<file path="src/rtl/serial_adder_ctrl.sv">
// ---------------------------------------------------------------------------
// serial_adder_ctrl
//
// Bit-serial sequencer for an external 1-bit fullAdder. On an accepted start
// it captures two WIDTH-bit operands and a carry-in. It then feeds the adder
// one bit pair per clock, LSB first, and keeps the carry in a register
// between bits. The sum bits are shifted in from the top, so after WIDTH
// cycles the assembled word is in bit order.
//
// Optional feature (compile-time macro SERIAL_ADDER_OVF_EN):
//   defined     -> ovf reports signed overflow of the last add
//                  (carry into MSB xor carry out of MSB)
//   not defined -> ovf is tied low and costs no flops
//
// Ports:
//   clk       in   1      system clock, rising edge
//   rst_n     in   1      synchronous active-low reset
//   start     in   1      add request, sampled only in IDLE or DONE
//   a_in      in   WIDTH  operand A, captured on the accepted start
//   b_in      in   WIDTH  operand B, captured on the accepted start
//   cin_in    in   1      initial carry, captured on the accepted start
//   fa_a      out  1      to fullAdder.A   (0 outside RUN)
//   fa_b      out  1      to fullAdder.B   (0 outside RUN)
//   fa_cin    out  1      to fullAdder.cin (0 outside RUN)
//   fa_sum    in   1      from fullAdder.sum
//   fa_cout   in   1      from fullAdder.cout
//   busy      out  1      high while the add is in progress
//   done      out  1      one-cycle pulse when result/cout_out become valid
//   result    out  WIDTH  sum, held until the next accepted start completes
//   cout_out  out  1      final carry, held like result
//   ovf       out  1      signed overflow (see macro above)
// ---------------------------------------------------------------------------
module serial_adder_ctrl #(
    parameter int WIDTH = 8
) (
    input  logic             clk,
    input  logic             rst_n,
    input  logic             start,
    input  logic [WIDTH-1:0] a_in,
    input  logic [WIDTH-1:0] b_in,
    input  logic             cin_in,
    output logic             fa_a,
    output logic             fa_b,
    output logic             fa_cin,
    input  logic             fa_sum,
    input  logic             fa_cout,
    output logic             busy,
    output logic             done,
    output logic [WIDTH-1:0] result,
    output logic             cout_out,
    output logic             ovf
);

    localparam int CW = (WIDTH < 2) ? 1 : $clog2(WIDTH + 1);
    localparam logic [CW-1:0] LAST_BIT = CW'(WIDTH - 1);

    typedef enum logic [1:0] {
        IDLE = 2'd0,
        RUN  = 2'd1,
        DONE = 2'd2
    } state_t;

    state_t            state_q, state_d;
    logic [WIDTH-1:0]  aShift_q, aShift_d;
    logic [WIDTH-1:0]  bShift_q, bShift_d;
    logic [WIDTH-1:0]  sumShift_q, sumShift_d;
    logic [WIDTH-1:0]  result_q, result_d;
    logic [CW-1:0]     cnt_q, cnt_d;
    logic              carry_q, carry_d;
    logic              cout_q, cout_d;
    logic [WIDTH-1:0]  sumNext;

    // The sum word after this cycle's bit has been shifted in at the top.
    // A one-bit word has no lower part to keep, hence the split.
    generate
        if (WIDTH == 1) begin : gNarrowSum
            assign sumNext = fa_sum;
        end else begin : gWideSum
            assign sumNext = {fa_sum, sumShift_q[WIDTH-1:1]};
        end
    endgenerate

`ifdef SERIAL_ADDER_OVF_EN
    logic ovf_q, ovf_d;
`endif

    // State and datapath registers. Reset is synchronous, so an add in
    // progress is dropped cleanly at the next edge and never raises done.
    always_ff @(posedge clk) begin
        if (!rst_n) begin
            state_q    <= IDLE;
            aShift_q   <= '0;
            bShift_q   <= '0;
            sumShift_q <= '0;
            result_q   <= '0;
            cnt_q      <= '0;
            carry_q    <= 1'b0;
            cout_q     <= 1'b0;
`ifdef SERIAL_ADDER_OVF_EN
            ovf_q      <= 1'b0;
`endif
        end else begin
            state_q    <= state_d;
            aShift_q   <= aShift_d;
            bShift_q   <= bShift_d;
            sumShift_q <= sumShift_d;
            result_q   <= result_d;
            cnt_q      <= cnt_d;
            carry_q    <= carry_d;
            cout_q     <= cout_d;
`ifdef SERIAL_ADDER_OVF_EN
            ovf_q      <= ovf_d;
`endif
        end
    end

    // Next-state and adder-drive logic. Every register holds by default.
    // A start is honoured only when not running, so an add in flight is
    // never restarted and requests are not queued.
    always_comb begin
        state_d    = state_q;
        aShift_d   = aShift_q;
        bShift_d   = bShift_q;
        sumShift_d = sumShift_q;
        result_d   = result_q;
        cnt_d      = cnt_q;
        carry_d    = carry_q;
        cout_d     = cout_q;
`ifdef SERIAL_ADDER_OVF_EN
        ovf_d      = ovf_q;
`endif
        fa_a       = 1'b0;
        fa_b       = 1'b0;
        fa_cin     = 1'b0;

        case (state_q)
            RUN: begin
                fa_a       = aShift_q[0];
                fa_b       = bShift_q[0];
                fa_cin     = carry_q;
                aShift_d   = aShift_q >> 1;
                bShift_d   = bShift_q >> 1;
                sumShift_d = sumNext;
                carry_d    = fa_cout;
                cnt_d      = cnt_q + 1'b1;
                if (cnt_q == LAST_BIT) begin
                    // carry_q here is the carry into the MSB position
                    result_d = sumNext;
                    cout_d   = fa_cout;
`ifdef SERIAL_ADDER_OVF_EN
                    ovf_d    = carry_q ^ fa_cout;
`endif
                    state_d  = DONE;
                end
            end
            default: begin
                // IDLE and DONE both accept a new request; DONE otherwise
                // falls back to IDLE so done lasts exactly one cycle.
                if (state_q == DONE) begin
                    state_d = IDLE;
                end
                if (start) begin
                    aShift_d   = a_in;
                    bShift_d   = b_in;
                    carry_d    = cin_in;
                    cnt_d      = '0;
                    sumShift_d = '0;
`ifdef SERIAL_ADDER_OVF_EN
                    ovf_d      = 1'b0;
`endif
                    state_d    = RUN;
                end
            end
        endcase
    end

    assign busy     = (state_q == RUN);
    assign done     = (state_q == DONE);
    assign result   = result_q;
    assign cout_out = cout_q;

`ifdef SERIAL_ADDER_OVF_EN
    assign ovf = ovf_q;
`else
    assign ovf = 1'b0;
`endif

endmodule
</file>
<file path="config.mk">
export PLATFORM = asap7
export DESIGN_NAME = serial_adder_ctrl
export DESIGN_NICKNAME = d
export VERILOG_FILES = /design/src/rtl/serial_adder_ctrl.sv
export SDC_FILE = /design/constraint.sdc
export NUM_CORES = 1
export LEC_CHECK = 0
export BUFFER_PORTS_ARGS = -buffer_cell BUFx2_ASAP7_75t_R
export CORE_MARGIN = 1
export CORE_UTILIZATION = 45
export CORNER = BC
export DETAILED_ROUTE_END_ITERATION = 10
export GPL_ROUTABILITY_DRIVEN = 0
export GPL_TIMING_DRIVEN = 0
export PLACE_DENSITY = 0.7
export SYNTH_ARGS = -nofsm -noshare
export SYNTH_HDL_FRONTEND = slang
export SYNTH_SLANG_ARGS = --single-unit
</file>
<file path="constraint.sdc">
# times in ps, capacitances in fF
create_clock -name clk -period 150 [get_ports clk]
set_input_delay 15 -clock clk [delete_from_list [all_inputs] [get_ports clk]]
set_output_delay 15 -clock clk [all_outputs]
set_load 0.5 [all_outputs]
</file>
==> impl_metrics.env <==
export IMPL_drt_pass1_iter_count=2
export IMPL_htree_levels=2
export IMPL_power_density_mw_per_mm2=24500
export IMPL_arrival_ps=154
export IMPL_worstPathMaxFanout=4
export IMPL_rsz0062_at_grt="yes"
export IMPL_cts_buffers=5
export IMPL_critPathRequiredTime_ps=135
export IMPL_r2r_end="result[6]$_SDFFE_PN0P_"
export IMPL_root_buffer="BUFx2"
export IMPL_p_leak_nw=21.6
export IMPL_synth_avg_cell_area_um2=0.135
export IMPL_maxCapViolations=0
export IMPL_clk_path_buf_depth=2
export IMPL_pre_cts_ws_ps=-23.4
export IMPL_hold_viol_final=0
export IMPL_wl_per_cell_um=1.60
export IMPL_synth_fp_nets=217
export IMPL_syn_area_um2=26.3
export IMPL_path_class="flop to primary output"
export IMPL_path_clk_slew_ps=26
export IMPL_regToRegSetupSlack_ps=-16
export IMPL_hp_start="b_in[2]"
export IMPL_synth_seq_area_share_pct=43.3
export IMPL_fill_cells=317
export IMPL_hpwl_um=329
export IMPL_status="complete, but fails checks"
export IMPL_worstSkewPairLatency_ps=39
export IMPL_worstMarginPinSlew_ps=49.7
export IMPL_drt_m2_wl_um=204
export IMPL_dieArea_um2=92.9
export IMPL_maxSlewViolCount=0
export IMPL_num_vias=1975
export IMPL_viasPerCell=6.19
export IMPL_initial_core_util_pct=45.6
export IMPL_whs_path_depth=4
export IMPL_holdPathEnd="bShift_q[2]$_SDFFE_PN0P_"
export IMPL_ff2ff_path_depth=6
export IMPL_fin_crit_ps=169
export IMPL_portBuffers=34
export IMPL_fp_dieW_um=9.64
export IMPL_synth_top_area_cell="DFFHQNx1"
export IMPL_setup_slack_ps=-19.0
export IMPL_violations="negative setup slack"
export IMPL_layout_nets=284
export IMPL_first_global_vias=1856
export IMPL_fmax_mhz=5920
export IMPL_startpoint_type="flop"
export IMPL_grt_pass1_wl_um=814
export IMPL_hold_path_class="input pin to flop"
export IMPL_peakVddDrop_mv=6.63
export IMPL_mostFrequentLayoutCell="BUFx2"
export IMPL_dr_wl_m4_um=53
export IMPL_cts_tree="built"
export IMPL_synth_cells=195
export IMPL_postRouteAntennaNets=0
export IMPL_area_growth_pct=31.9
export IMPL_drc_errors=0
export IMPL_whs_ps=2.50
export IMPL_grt_overflow=0
export IMPL_grt_use_total_pct=7.03
export IMPL_grt_max_degree=12
export IMPL_die_height_um=9.64
export IMPL_worst_r2r_startpoint="state_q[1]$_SDFFE_PN0P_"
export IMPL_synth_top_cell_area_share_pct=43.3
export IMPL_ios=37
export IMPL_clock_sinks=39
export IMPL_synth_cell_types=21
export IMPL_antenna_cells=0
export IMPL_final_setup_skew_ps=3.28
export IMPL_ys_ff_latch=39
export IMPL_relSlewSlack_pct=84.5
export IMPL_setup_violations=28
export IMPL_row_count=28
export IMPL_drive_above_1_share_pct=45.2
export IMPL_yosys_top_cells_area="DFFHQNx1, OA211x2, AOI211x1"
export IMPL_fin_crit_sh_pct=113
export IMPL_yosys_warnings=1
export IMPL_wl_m3_um=226
export IMPL_drt_initial_drc_count=36
export IMPL_core_area_um2=57.6
export IMPL_mostFrequentLayoutCells="BUFx2, DFFHQNx1, OA211x2"
export IMPL_routed_wl_um=509
export IMPL_cp_end_kind="primary output"
[registers in the layout, summed over array words and instances, names as in the netlist]
register,flops
aShift_q,8
bShift_q,8
carry_q,1
cnt_q,4
cout_out,1
result,8
state_q,2
sumShift_q,7
[synth_stat cells]
cell	instances
AND2x2	2
AND3x1	3
AO21x1	6
AO32x1	1
AOI211x1	14
AOI21x1	10
BUFx2	14
BUFx3	1
BUFx6f	1
DFFHQNx1	39
INVx1	21
INVx2	2
NAND2x1	25
NAND3x1	1
NOR2x1	8
OA211x2	25
OA21x2	2
OAI21x1	1
OR3x1	17
OR4x1	1
TIELOx1	1
[area by class of cell]
| cell class | count | area (µm²) | area share (%) |
|---|---|---|---|
| multi-input combinational | 116 | 12.7 | 36.8 |
| sequential | 39 | 11.4 | 32.9 |
| timing repair buffer | 60 | 5.28 | 15.2 |
| buffer | 16 | 1.72 | 4.96 |
| tap | 56 | 1.63 | 4.71 |
| inverter | 23 | 1.11 | 3.20 |
| clock buffer | 8 | 0.744 | 2.15 |
| tie | 1 | 0.0437 | 0.126 |
[metal layers]
metal  GRT usage, %  vias to the layer above  share of wire [%]
M1                -                      800                  -
M2             16.4                     1034                 40
M6                0                        0                  0
M7                0                        -                  0
M5             2.79                        0                4.7
M4             2.63                       29                 10
M3             12.8                      112                 44
[cell families (layout without fill, tap and decap cells)]
family                 Yosys count  after routing  synth area share (%)
AO/OA/AOI/OAI                   59             59                  28.5
buffers and inverters           39            107                  8.71
flip-flops                      39             39                  43.3
AND/OR/NAND/NOR                 57             57                  19.3
other                            1              1                 0.166
[through the flow]
step	instances	utilization [%]	setup TNS (ps)	total power, mW	area (µm²)
finish	319	60.2	-282	0.851	34.7
global route	319	60.2	-425	0.873	34.7
CTS	311	58.4	-253	0.846	33.6
detailed placement	285	52.9	-258	0.585	30.5
global placement	285	52.9	-254	0.584	30.5
floorplan	195	-	-149	0.555	26.3
[critical path, cell delays in order (launching register included)]
cell and delay [ps]:
DFFHQNx2 49, BUFx6f 16, NAND2x2 10, BUFx6f 16
NOR2x1 7, BUFx3 13
[worst max path at each step]
stage / endpoint / from / slack, ps / cells past startpoint
final: fa_b / state_q[1]$_SDFFE_PN0P_ / -19 / 5
after CTS: result[7]$_SDFFE_PN0P_ / state_q[1]$_SDFFE_PN0P_ / -17 / 6
after global routing: fa_b / state_q[1]$_SDFFE_PN0P_ / -25 / 5
after floorplan: cout_out$_SDFFE_PN0P_ / cnt_q[1]$_SDFFE_PN0P_ / -17 / 5
after detailed placement: result[2]$_SDFFE_PN0P_ / cnt_q[1]$_SDFFE_PN0P_ / -23 / 5
after global placement: result[5]$_SDFFE_PN0P_ / cnt_q[1]$_SDFFE_PN0P_ / -23 / 5
[where the power goes]
group	internal (mW)	total (mW)	leakage, nW	switching [mW]
sequential	0.419	0.433	6.40	0.0142
clock	0.107	0.235	0.533	0.128
combinational	0.0988	0.183	14.7	0.0840
[timing repair]
item	in CTS	in global routing
endpoints found under the setup margin	31	36
hold buffers	4	0
setup buffers	13	8
pin swaps	5	14
endpoints found under the hold margin	5	0
gates resized for setup	22	13
cloned	1	1
Power figures use the tool's default switching activity.
